## src/rtl/sub_serial_32bit.sv

```systemverilog
// sub_serial_32bit: multi-cycle 32-bit subtractor, in1 - in2 - bin.
// One SLICE-bit chunk is processed per clock, LSB chunk first, through a
// single narrow borrow chain. Results are held until the next operation
// completes.
//
// state | meaning
// IDLE  | waiting for start; operands are captured on the accepting edge
// RUN   | one slice per edge, slice counter k walks 0 .. N-1
// DONE  | results just loaded, done pulses for this single cycle
module sub_serial_32bit #(
    parameter int SLICE = 4
) (
    input  logic        clk,
    input  logic        rst_n,
    input  logic        start,
    input  logic [31:0] in1,
    input  logic [31:0] in2,
    input  logic        bin,
    output logic        busy,
    output logic        done,
    output logic [31:0] diff,
    output logic        bout,
    output logic        ovf,
    output logic        zero
);

    localparam int N  = 32 / SLICE;
    localparam int CW = (N > 1) ? $clog2(N) : 1;
    localparam logic [CW-1:0] K_LAST = CW'(N - 1);

    typedef enum logic [1:0] {IDLE, RUN, DONE} state_t;

    state_t        state;
    logic [31:0]   a_reg;     // minuend
    logic [31:0]   bn_reg;    // inverted subtrahend; sign of in2 is ~bn_reg[31]
    logic [31:0]   res_reg;   // result slices assembled so far
    logic          c_reg;     // internal carry, i.e. inverted borrow
    logic [CW-1:0] k;
    logic [SLICE:0] s;
    logic [31:0]   res_next;

    // One slice of a + ~b + c, and the result word with that slice inserted
    always_comb begin
        s = {1'b0, a_reg[int'(k) * SLICE +: SLICE]}
          + {1'b0, bn_reg[int'(k) * SLICE +: SLICE]}
          + {{SLICE{1'b0}}, c_reg};
        res_next = res_reg;
        res_next[int'(k) * SLICE +: SLICE] = s[SLICE-1:0];
    end

    // Sequencer, working registers and registered result outputs
    always_ff @(posedge clk or negedge rst_n) begin
        if (!rst_n) begin
            state   <= IDLE;
            a_reg   <= '0;
            bn_reg  <= '0;
            res_reg <= '0;
            c_reg   <= 1'b0;
            k       <= '0;
            busy    <= 1'b0;
            done    <= 1'b0;
            diff    <= '0;
            bout    <= 1'b0;
            ovf     <= 1'b0;
            zero    <= 1'b0;
        end else begin
            case (state)
                IDLE: begin
                    done <= 1'b0;
                    if (start) begin
                        a_reg  <= in1;
                        bn_reg <= ~in2;
                        c_reg  <= ~bin;
                        k      <= '0;
                        busy   <= 1'b1;
                        state  <= RUN;
                    end
                end
                RUN: begin
                    res_reg <= res_next;
                    c_reg   <= s[SLICE];
                    if (k == K_LAST) begin
                        // Flags use the operand signs, so ovf sees bin only via diff[31]
                        diff  <= res_next;
                        bout  <= ~s[SLICE];
                        ovf   <= (a_reg[31] != ~bn_reg[31]) & (res_next[31] != a_reg[31]);
                        zero  <= (res_next == '0);
                        done  <= 1'b1;
                        k     <= '0;
                        state <= DONE;
                    end else begin
                        k <= k + CW'(1);
                    end
                end
                DONE: begin
                    done  <= 1'b0;
                    busy  <= 1'b0;
                    state <= IDLE;
                end
                default: begin
                    state <= IDLE;
                end
            endcase
        end
    end

endmodule

```

## config.mk

```make
export PLATFORM = ihp-sg13g2
export DESIGN_NAME = sub_serial_32bit
export DESIGN_NICKNAME = d
export VERILOG_FILES = /design/src/rtl/sub_serial_32bit.sv
export SDC_FILE = /design/constraint.sdc
export NUM_CORES = 1
export LEC_CHECK = 0
export BUFFER_PORTS_ARGS = -buffer_cell sg13g2_buf_2
export CORE_MARGIN = 24
export CORE_UTILIZATION = 57
export CTS_CLUSTER_DIAMETER = 200
export CTS_CLUSTER_SIZE = 4
export DETAILED_ROUTE_END_ITERATION = 7
export PLACE_DENSITY = 0.87
export SLEW_MARGIN = 25
export SYNTH_ARGS = -nofsm -noshare
export SYNTH_HDL_FRONTEND = slang
export SYNTH_SLANG_ARGS = --single-unit
export TNS_END_PERCENT = 100
```

## constraint.sdc

```tcl
create_clock -name clk -period 2.4 [get_ports clk]
set_clock_uncertainty 0.05 [all_clocks]
set_input_delay 0 -clock clk [delete_from_list [all_inputs] [get_ports clk]]
set_output_delay 0 -clock clk [all_outputs]
set_load 0.01 [all_outputs]
```

### Yosys cells after proc, flatten, opt, wreduce, memory -nomap -nowiden

Cells that the tools add are included.

| operators by class | value |
|---|---|
| $add $sub $neg | 4 |
| multiply operators | 0 |
| div/mod/pow operators | 0 |
| magnitude comparators | 0 |
| eq/ne operators | 7 |
| shift operators | 4 |
| multiplexer cells | 13 |
| bitwise operators | 5 |
| reduce and logical (&&, ||, !) cells | 12 |

Operator list:

| cell | count |
|---|---|
| 32-bit by 6-bit variable part select with 4-bit output | 2 |
| 5-bit negator with 33-bit output | 1 |
| 4-bit by 33-bit variable shift with 32-bit output, first input constant | 1 |
| 4-bit by 33-bit variable part select with 32-bit output | 1 |
| 32-bit bitwise mux | 1 |
| 32-bit logical NOT | 1 |
| 32-bit inverter | 1 |
| 2-bit AND reduction | 6 |
| 3-bit 2-to-1 mux | 2 |
| 1-bit one-hot mux with 2 select lines | 3 |
| 3-bit one-hot mux with 2 select lines | 1 |
| 2-bit nonzero test | 3 |
| 4-bit by 4-bit adder with 5-bit output | 1 |
| 5-bit by 1-bit adder with 5-bit output | 1 |
| 2-bit 2-to-1 mux | 2 |
| 2-bit != test, second input constant | 2 |
| 2-bit one-hot mux with 2 select lines | 1 |
| 3-bit by 1-bit adder with 3-bit output, second input constant | 1 |
| 3-bit equality test, second input constant | 1 |
| 1-bit 2-to-1 mux | 3 |
| 1-bit inverter | 3 |
| 2-bit by 1-bit equality test with 1-bit output, second input constant | 1 |
| 2-bit equality test, second input constant | 1 |
| 2-bit logical NOT | 1 |
| other kinds (3) | 4 |

| word-level totals | value |
|---|---|
| bits in registers | 139 |
| bits in latches | 0 |
| memory bits (writable) | 0 |
| memory bits (read-only) | 0 |
| input bits | 68 |
| output and inout port bits | 37 |
| word-level logic and storage cells | 57 |
| memories | 0 |

### Longest topological paths before layout

Gate-level depths: netlist of run 1.

| logic depth | value |
|---|---|
| depth after elaboration | 7 |
| mapped depth | 11 |

### Worst setup path after synthesis of run 1

Ideal clock, no wire load.

| timing | value |
|---|---|
| path type | register to register |
| from | register k[0] |
| to | register zero |
| arrival time | 1.470 ns |
| data required time | 2.223 ns |
| slack | 0.753 ns |
| cell stages (with the launch flop) | 12 |
| buffers on the path | 4 |
| cell sequence | dfrbpq_1 -> buf_16 -> buf_16 -> o21ai_1 -> a221oi_1 -> buf_2 -> and4_1 -> a221oi_1 -> buf_1 -> or4_1 -> or4_1 -> o21ai_1 |

| between the ends | value |
|---|---|
| longest elaborated chain between the ends | 6 |
| elaborated cells between the ends (all ways) | 11 |
| those cells by class | add/sub (3); eq/ne (1); shift (4); mux (1); reduce/logical (2) |

RTL lines:

| what | line | source |
|---|---|---|
| from (decl) | 38 | `logic [CW-1:0] k;` |
| from (signal assigned) | 92 | `k <= k + CW'(1);` |
| 32-bit by 6-bit variable part select with 4-bit output, on equally long branches | 44, 45 |  |
| 4-bit by 4-bit adder with 5-bit output | 45 | `+ {1'b0, bn_reg[int'(k) * SLICE +: SLICE]}` |
| 5-bit by 1-bit adder with 5-bit output | 46 | `+ {{SLICE{1'b0}}, c_reg};` |
| 4-bit by 33-bit variable part select with 32-bit output | 48 | `res_next[int'(k) * SLICE +: SLICE] = s[SLICE-1:0];` |
| 32-bit bitwise mux | 48 |  |
| 32-bit logical NOT | 87 | `zero <= (res_next == '0);` |
| to (signal assigned) | 87 |  |
| to (decl) | 24 | `output logic zero` |

Several ways; a longest one is shown, not always the timed one.
A chain may end at the register's enable or synchronous reset.

### Worst setup path in the final report of run 1

Same ends and word-level chain as after synthesis.

==> reports/metrics.yaml, run 1 <==
run_status:
  status: "finished, violations left"
  violations: "fanout limit"
routing:
  dr_total_vias: 5300
  drtAntennaViolNets: 0
  top_layer: "Metal4"
  drt_first_pass_iters: 5
  metal3RoutedLength_um: 10600
  drc: 0
  drt-metal2-wl_um: 14220
  drt_wl_total_um: 26180
  dr.first_iter.drc_count: 289
  drt-vias-per-instance: 6.592
  wl_per_cell_um: 32.56
  dr_wl_metal4_um: 1364
sta:
  fmax_mhz: 452.7
  hold_viol_final: 0
  setup_viol: 0
  fin_tns_setup_ns: 0
  slew_headroom_pct: 81.11
  rsz0062_at_grt: "false"
  fin_crit_sh_pct: 92.04
  maxSlewViolCount: 0
  drv_fanout: 1
  tightest_slew_ns: 0.4736
  finalCriticalPeriod_ns: 2.209
floorplanning:
  nWellTaps: 0
  core_area_um2: 20010
  die_area_um2: 36570
  io_pins: 105
  initial_core_util_pct: 58.46
  dieHeight_um: 191.2
  row_count: 37
  fp.dieW_um: 191.2
worst_setup_path:
  reg2reg_to: "zero$_DFFE_PN0P_"
  endpoint: "zero$_DFFE_PN0P_"
  cp_top_family: "simple AND/OR/NAND/NOR gates"
  r2r_start: "k[0]$_DFFE_PN0P_"
  slowest_delay_ns: 0.32
  worstPathArrival_ns: 2.39
  worst_path_max_delay_cell: "nand3_1"
  r2r_slack_ns: 0.19
  critPathBufInv: 1
  ff2ff_path_depth: 9
  worstPathRequired_ns: 2.58
  worst-setup-path-type: "register to register"
  path_cells: "buf_1 > mux2_1 > nor3_1 > nor3_1 > a22oi_1 > a21o_1 > nand3_1 > or4_1 > o21ai_1"
  cp-startpoint: "k[0]$_DFFE_PN0P_"
  crit_cells: 9
  worstPathMaxFanout: 8
  cp-start-kind: "register"
  end_kind: "register"
  cpMostUsedCell: "nor3_1"
logic_synthesis:
  synth_nets: 611
  yosysTopAreaCellShare_pct: 57.39
  yosysUniqueCellTypes: 34
  ys.flop_type: "dfrbpq_1"
  synth.area.top_cells: "dfrbpq_1, mux2_1, o21ai_1, nand2_1, mux4_1"
  ys_ff_latch: 137
  synth_top_area_cell: "dfrbpq_1"
  yosysWarnings: 1
  syn_area_per_cell_um2: 21.54
  synth_area_um2: 11700
  synthCells: 543
  yosysSeqAreaShare_pct: 57.39
clock_tree:
  cts.path.max_buffers: 3
  clk_latency_ns: 0.37
  htree_levels: 5
  cts_buffers: 49
  root_buffer: "buf_8"
  cts_tree: "built"
  clk_pin_slew_ns: 0.03
  cts_resized: 0
  cts_sinks: 137
cells_and_area:
  num-fill-cells: 724
  final_common_cell: "dfrbpq_1"
  multiInputGateArea_um2: 4478
  mostFrequentLayoutCells: "dfrbpq_1, mux2_1, buf_2"
  final_util_pct: 76.74
  synthToLayoutAreaGrowth_pct: 31.26
  nNetsFinal: 865
  n_antenna_cell: 0
  regArea_um2: 6711
  drive_above_1_share_pct: 19.90
global_route:
  grt_pass1_vias: 5428
  grt_pass1_wl_um: 40020
  grt_max_degree: 17
  grt_use_total_pct: 9.766
  antenna_found_initial: 0
  overflow: 0
place:
  gp_congestion: 0.5334
  place_hpwl_um: 17720
  io_buffers: 104
run:
  max-cap-violations: 0
hold_path:
  hold_class: "primary input to register"
==> worst register-to-register path: stages (launching register included) <==
cell,delay [ns]
dfrbpq_1,0.20
buf_1,0.24
mux2_1,0.23
nor3_1,0.19
nor3_1,0.10
a22oi_1,0.19
a21o_1,0.18
nand3_1,0.32
or4_1,0.28
o21ai_1,0.08
==> per-layer routing <==
metal	global-route usage, %	up-vias
Metal1	-	2566
Metal2	26.11	2502
Metal3	13.91	232
Metal4	0.4894	0
Metal5	0	-
==> per-stage QoR <==
| step | hold WS [ns] | area (um^2) | worst slack [ns] | cells |
|---|---|---|---|---|
| after floorplan | 0.03125 | 11700 | 0.7535 | 543 |
| after global placement | 0.09110 | 12690 | 0.4084 | 678 |
| after detailed placement | 0.09186 | 12690 | 0.2777 | 678 |
| after CTS | 0.06716 | 15350 | 0.2582 | 804 |
| after global routing | 0.06524 | 15350 | 0.04294 | 804 |
| final | 0.08878 | 15350 | 0.1911 | 804 |
==> cells in the mapped netlist, types with 4 or more instances <==
library cell and n:
dfrbpq_1 137, o21ai_1 59, and2_1 6, buf_2 6, a21oi_1 12, mux4_1 8
nand3_1 8, nor2_1 17, nor2b_1 6, inv_1 12, mux2_1 107, nand2b_1 9
nand2_1 63, a21o_1 11, buf_1 21, a221oi_1 4, a22oi_1 9, xnor2_1 4
nor3_1 14
==> cell type report <==
class | count | area share (%)
clock buffer | 49 | 9.798
inverter | 13 | 0.4728
multi-input combinational | 358 | 29.17
clock inverter | 9 | 0.3191
sequential | 137 | 43.72
timing repair buffer | 238 | 16.52
==> kinds of logic after synthesis <==
group           Yosys count  synth area share (%)
compound gates           95                 8.033
xor+xnor                  4                0.4964
buf+inv                  48                 4.328
flops                   137                 57.39
mux                     116                 19.38
simple gates            143                 10.38
==> worst min-delay path by stage <==
stage | slack (ns) | depth (start not counted) | end | startpoint
global placement | 0.09 | 2 | bn_reg[25]$_DFFE_PN0P_ | in2[25]
floorplan | 0.03 | 1 | bn_reg[7]$_DFFE_PN0P_ | in2[7]
finish | 0.09 | 3 | bn_reg[21]$_DFFE_PN0P_ | in2[21]
CTS | 0.07 | 3 | bn_reg[25]$_DFFE_PN0P_ | in2[25]
detailed placement | 0.09 | 2 | bn_reg[25]$_DFFE_PN0P_ | in2[25]
global route | 0.07 | 3 | bn_reg[22]$_DFFE_PN0P_ | in2[22]
==> what timing repair did <==
item	4_1_cts	5_1_grt
setup buffers	0	0
hold buffers	68	0
hold endpoints to repair	75	0
Power of run 1 is not shown: default switching activity piles up to over one toggle a cycle in this logic, so the estimate is an artifact.
==> run 2: changes to the inputs <==
--- a/config.mk
+++ b/config.mk
@@ -5,6 +5,7 @@
 export SDC_FILE = /design/constraint.sdc
 export NUM_CORES = 1
 export LEC_CHECK = 0
+export ABC_AREA = 1
 export BUFFER_PORTS_ARGS = -buffer_cell sg13g2_buf_2
 export CORE_MARGIN = 24
 export CORE_UTILIZATION = 57
==> reports/metrics.yaml, run 2 <==
sta:
  hold_viol_final: 0
  finalCriticalPeriod_ns: 2.310
  slew_headroom_pct: 85.14
  whs_ns: 0.08126
  fin_crit_sh_pct: 96.26
  setup_viol: 0
  fmax_mhz: 432.9
  tightest_slew_ns: 0.3725
  drv_fanout: 1
  maxSlewViolCount: 0
logic_synthesis:
  synthCells: 722
  yosysUniqueCellTypes: 30
  ys_ff_latch: 139
  synth.area.top_cells: "dfrbpq_1, nand2_1, mux2_1, a21oi_1, nor2_1"
  synth_area_um2: 12100
  ys.flop_type: "dfrbpq_1"
  netlist_top_cells_count: "dfrbpq_1, nand2_1, nor2_1"
  yosysMostFrequentCell: "dfrbpq_1"
  yosysWarnings: 1
  syn_area_per_cell_um2: 16.76
  synth_nets: 790
  yosysSeqAreaShare_pct: 56.29
  yosysTopAreaCellShare_pct: 56.29
  synth_top_area_cell: "dfrbpq_1"
cells_and_area:
  mostFrequentLayoutCells: "dfrbpq_1, nand2_1, buf_2"
  final_util_pct: 78.55
  num-fill-cells: 713
  final_common_cell: "dfrbpq_1"
  design_area_um2: 15980
  drive_above_1_share_pct: 19.62
  nNetsFinal: 1063
  synthToLayoutAreaGrowth_pct: 32.06
  n_antenna_cell: 0
clock_tree:
  root_buffer: "buf_8"
  cts_sinks: 139
  cts_tree: "built"
  cts.path.max_buffers: 3
  clk_pin_slew_ns: 0.03
  cts_buffers: 49
  clk_latency_ns: 0.37
  htree_levels: 5
hold_path:
  hold_class: "primary input to register"
  hold_depth: 3
floorplanning:
  initial_core_util_pct: 59.48
  fp.dieW_um: 193.7
  row_count: 37
  io_pins: 105
  dieHeight_um: 193.7
  nWellTaps: 0
  core_area_um2: 20340
  die_area_um2: 37520
worst_setup_path:
  worstPathArrival_ns: 2.49
  worstPathMaxFanout: 8
  worst-setup-path-type: "register to register"
  ff2ff_path_depth: 19
  cp-start-kind: "register"
  worstPathRequired_ns: 2.58
  end_kind: "register"
  critPathBufInv: 4
  path_cells: "inv_2 > nor2_2 > buf_2 > nand2_1 > nor2b_1 > nand2_1 > nand2_2 > nor2_1 > a21oi_2 > o21ai_1 > nand2_2 > buf_1 > nand3_1 > nand3_1 > nand2_2 > inv_1 > o21ai_1 > nand3_1 > o21ai_1"
  cp_top_family: "simple AND/OR/NAND/NOR gates"
  crit_cells: 19
  worst_path_max_delay_cell: "dfrbpq_2"
  slowest_delay_ns: 0.26
global_route:
  antenna_found_initial: 0
  grt_use_total_pct: 11.46
  grt_max_degree: 17
  overflow: 0
  grt_pass1_vias: 6590
  grt_pass1_wl_um: 47760
place:
  io_buffers: 104
  gp_congestion: 0.5179
  place_hpwl_um: 20480
  placedInstanceArea_um2: 13160
run_status:
  status: "finished, violations left"
  violations: "fanout limit"
routing:
  drt-vias-per-instance: 6.820
  wl_per_cell_um: 32.91
  dr_total_vias: 6847
  drt_wl_total_um: 33050
  drtAntennaViolNets: 0
  dr.first_iter.drc_count: 557
  drt_first_pass_iters: 4
  drc: 0
run:
  max-cap-violations: 0
run 2: layer usage:
metal	wire, um	vias to the layer above	track usage, %
Metal5	86	-	0
Metal4	3842	17	1.931
Metal3	13290	527	16.47
Metal2	15830	3268	29.07
Metal1	-	3035	-
run 2: kinds of logic (layout without fill, tap and decap cells):
| kind of cell | Yosys count | count (layout) | synth area share, % |
|---|---|---|---|
| and+or+nand+nor | 316 | 316 | 20.94 |
| DFF | 139 | 139 | 56.29 |
| AOI/OAI and AO/OA | 138 | 138 | 10.78 |
| buffers and inverters | 86 | 368 | 5.699 |
| muxes | 38 | 38 | 5.699 |
| xor gates and xnor gates | 5 | 5 | 0.5999 |
run 2: worst paths after layout:
kind	from	endpoint	slack, ns
min in group asynchronous	rst_n	bn_reg[14]$_DFFE_PN0P_	0.21
hold / removal	in2[18]	bn_reg[18]$_DFFE_PN0P_	0.08
setup / recovery	k[0]$_DFFE_PN0P_	ovf$_DFFE_PN0P_	0.09
max in group asynchronous	rst_n	c_reg$_DFFE_PN0P_	1.27
hold reg to reg	diff[31]$_DFFE_PN0P_	diff[31]$_DFFE_PN0P_	0.24
setup reg to reg	k[0]$_DFFE_PN0P_	ovf$_DFFE_PN0P_	0.09
run 2: area by class of cell:
type                    instances  area [um^2]  share of cell area, %
flip-flops and latches        139         6813                  42.64
clock inverters                11        59.88                 0.3747
multi-input cells             497         4607                  28.83
clock buffers                  49         1504                  9.414
repair buffers                256         2696                  16.87
inverters                      52        297.6                  1.862
run 2: metrics by stage:
step / std cells / setup WS [ns] / setup TNS, ns
floorplan: 722 / 0.6354 / 0
global placement: 861 / 0.2942 / 0
detailed placement: 861 / 0.1866 / 0
CTS: 990 / 0.02074 / 0
global route: 1004 / -0.009490 / -0.009490
finish: 1004 / 0.08986 / 0
run 2: repair_timing:
item | CTS | global route
setup buffers | 0 | 14
hold endpoints to repair | 72 | 0
gates resized for setup | 0 | 6
setup endpoints to repair | 0 | 6
hold buffers | 69 | 0
run 2: worst reg2reg max path, stage delays in order, from the launching register on:
cell and delay, ns:
dfrbpq_2 0.26, inv_2 0.10, nor2_2 0.11, buf_2 0.14, nand2_1 0.08, nor2b_1 0.11
nand2_1 0.06, nand2_2 0.11, nor2_1 0.11, a21oi_2 0.07, o21ai_1 0.16, nand2_2 0.08
buf_1 0.11, nand3_1 0.08, nand3_1 0.13, nand2_2 0.10, inv_1 0.06, o21ai_1 0.08
nand3_1 0.11, o21ai_1 0.06
Power of run 2 is left out for the same reason.
==> run 3: changes to the inputs <==
--- a/config.mk
+++ b/config.mk
@@ -7,8 +7,10 @@
 export LEC_CHECK = 0
 export ABC_AREA = 1
 export BUFFER_PORTS_ARGS = -buffer_cell sg13g2_buf_2
+export CELL_PAD_IN_SITES_DETAIL_PLACEMENT = 0
+export CELL_PAD_IN_SITES_GLOBAL_PLACEMENT = 1
 export CORE_MARGIN = 24
-export CORE_UTILIZATION = 57
+export CORE_UTILIZATION = 46
 export CTS_CLUSTER_DIAMETER = 200
 export CTS_CLUSTER_SIZE = 4
 export DETAILED_ROUTE_END_ITERATION = 7
==> reports/metrics.yaml, run 3 (synthesized netlist as in run 2, its figures left out) <==
floorplanning:
  io_pins: 105
  row_count: 42
  die_area_um2: 44170
  initial_core_util_pct: 47.11
  core_area_um2: 25680
  nWellTaps: 0
  fp.dieW_um: 210.2
  dieHeight_um: 210.2
sta:
  fin_crit_sh_pct: 88.78
  maxSlewViolCount: 0
  tightest_slew_ns: 0.3746
  fin_tns_setup_ns: 0
  finalCriticalPeriod_ns: 2.131
  drv_fanout: 1
  slew_headroom_pct: 85.06
  rsz0062_at_grt: "false"
  fmax_mhz: 469.3
  hold_viol_final: 0
  setup_viol: 0
global_route:
  grt_max_degree: 17
  grt_use_total_pct: 8.257
  overflow: 0
  grt_pass1_wl_um: 42100
  grt_pass1_vias: 6256
  antenna_found_initial: 0
worst_setup_path:
  reg2reg_to: "zero$_DFFE_PN0P_"
  cp-start-kind: "register"
  r2r_start: "k[1]$_DFFE_PN0P_"
  worst-setup-path-type: "register to register"
  worstPathRequired_ns: 2.60
  ff2ff_path_depth: 18
  worstPathArrival_ns: 2.33
  worst_path_max_delay_cell: "xor2_1"
  slowest_delay_ns: 0.22
  cp_top_family: "simple AND/OR/NAND/NOR gates"
  critPathBufInv: 3
  cpMostUsedCell: "nand2_1"
  worstPathMaxFanout: 6
  r2r_slack_ns: 0.27
  end_kind: "register"
  path_cells: "inv_1 > nor2_1 > buf_1 > a21oi_1 > nand3b_1 > o21ai_1 > xor2_1 > inv_1 > nand2_1 > nand2_2 > nand2_1 > nand2_1 > nor2_1 > nand2_1 > nor2_1 > nor2b_1 > nand2_2 > nand2_2"
  crit_cells: 18
place:
  dp_cells: 864
  io_buffers: 104
  place_hpwl_um: 20060
  gp_congestion: 0.5218
cells_and_area:
  n_antenna_cell: 0
  multiInputGateArea_um2: 4600
  num-fill-cells: 1240
  final_util_pct: 62.50
  nNetsFinal: 1063
  mostFrequentLayoutCells: "dfrbpq_1, nand2_1, buf_2"
  synthToLayoutAreaGrowth_pct: 32.66
  regArea_um2: 6813
  drive_above_1_share_pct: 19.72
  final_cells: 1004
  final_common_cell: "dfrbpq_1"
routing:
  drtAntennaViolNets: 0
  drt_first_pass_iters: 4
  drt_wl_total_um: 27040
  drc: 0
  wl_per_cell_um: 26.93
  dr.first_iter.drc_count: 254
  drt-vias-per-instance: 5.768
  dr_total_vias: 5791
hold_path:
  hold_class: "primary input to register"
  holdPathEnd: "bn_reg[7]$_DFFE_PN0P_"
  hold_depth: 3
  hold_start: "in2[7]"
run_status:
  violations: "fanout limit"
  status: "finished, violations left"
run:
  max-cap-violations: 0
clock_tree:
  cts_tree: "built"
  clk_latency_ns: 0.37
  cts.path.max_buffers: 3
  root_buffer: "buf_8"
  cts_buffers: 49
  clk_pin_slew_ns: 0.03
  cts_sinks: 139
  htree_levels: 5
==> run 3: cell count changes in the layout (fill, tap and decap cells not counted), sizes merged <==
cell,previous run,this run
buf,236,231
dlygate4sd3,69,74
==> run 3: how the worst max path moves through the flow <==
stage                                start                to  slack (ns)
after CTS                 k[1]$_DFFE_PN0P_  zero$_DFFE_PN0P_        0.14
after floorplan           k[0]$_DFFE_PN0P_  zero$_DFFE_PN0P_        0.64
after global placement    k[1]$_DFFE_PN0P_  zero$_DFFE_PN0P_        0.20
final                     k[1]$_DFFE_PN0P_  zero$_DFFE_PN0P_        0.27
after detailed placement  k[1]$_DFFE_PN0P_  zero$_DFFE_PN0P_        0.17
after global routing      k[1]$_DFFE_PN0P_  zero$_DFFE_PN0P_        0.03
==> run 3: cell type report <==
type	count	area share (%)
clock buffers	49	9.371
clock inverters	11	0.3730
inverters	52	1.865
flip-flops and latches	139	42.45
multi-input cells	497	28.66
repair buffers	256	17.28
==> run 3: tightest hold or removal path, delay by kind of cell <==
family,cells,cell delay [ns]
buf+inv,2,0.41
compound gates,1,0.05
==> run 3: metal layers <==
layer / GRT usage, % / routed length (um) / share of wire, % / vias up
Metal2: 19.44 / 13680 / 51 / 2636
Metal4: 0.2855 / 805 / 3.0 / 6
Metal5: 0 / 50 / 0.18 / -
Metal1: - / - / - / 3051
Metal3: 13.89 / 12500 / 46 / 98
==> run 3: timing repair <==
action / in CTS / in global routing
hold buffers: 74 / 0
hold endpoints to repair: 70 / 0
setup endpoints to repair: 0 / 1
gates resized for setup: 0 / 6
setup buffers: 0 / 6
==> run 3: stage by stage <==
step | hold WS [ns] | cell area, um^2 | setup slack (ns)
after detailed placement | 0.09373 | 13190 | 0.1698
after global routing | 0.04212 | 16050 | 0.03297
final | 0.08060 | 16050 | 0.2693
after global placement | 0.09151 | 13190 | 0.2008
after CTS | 0.05410 | 15970 | 0.1369
after floorplan | 0.03144 | 12100 | 0.6354
Power of run 3 is left out for the same reason.
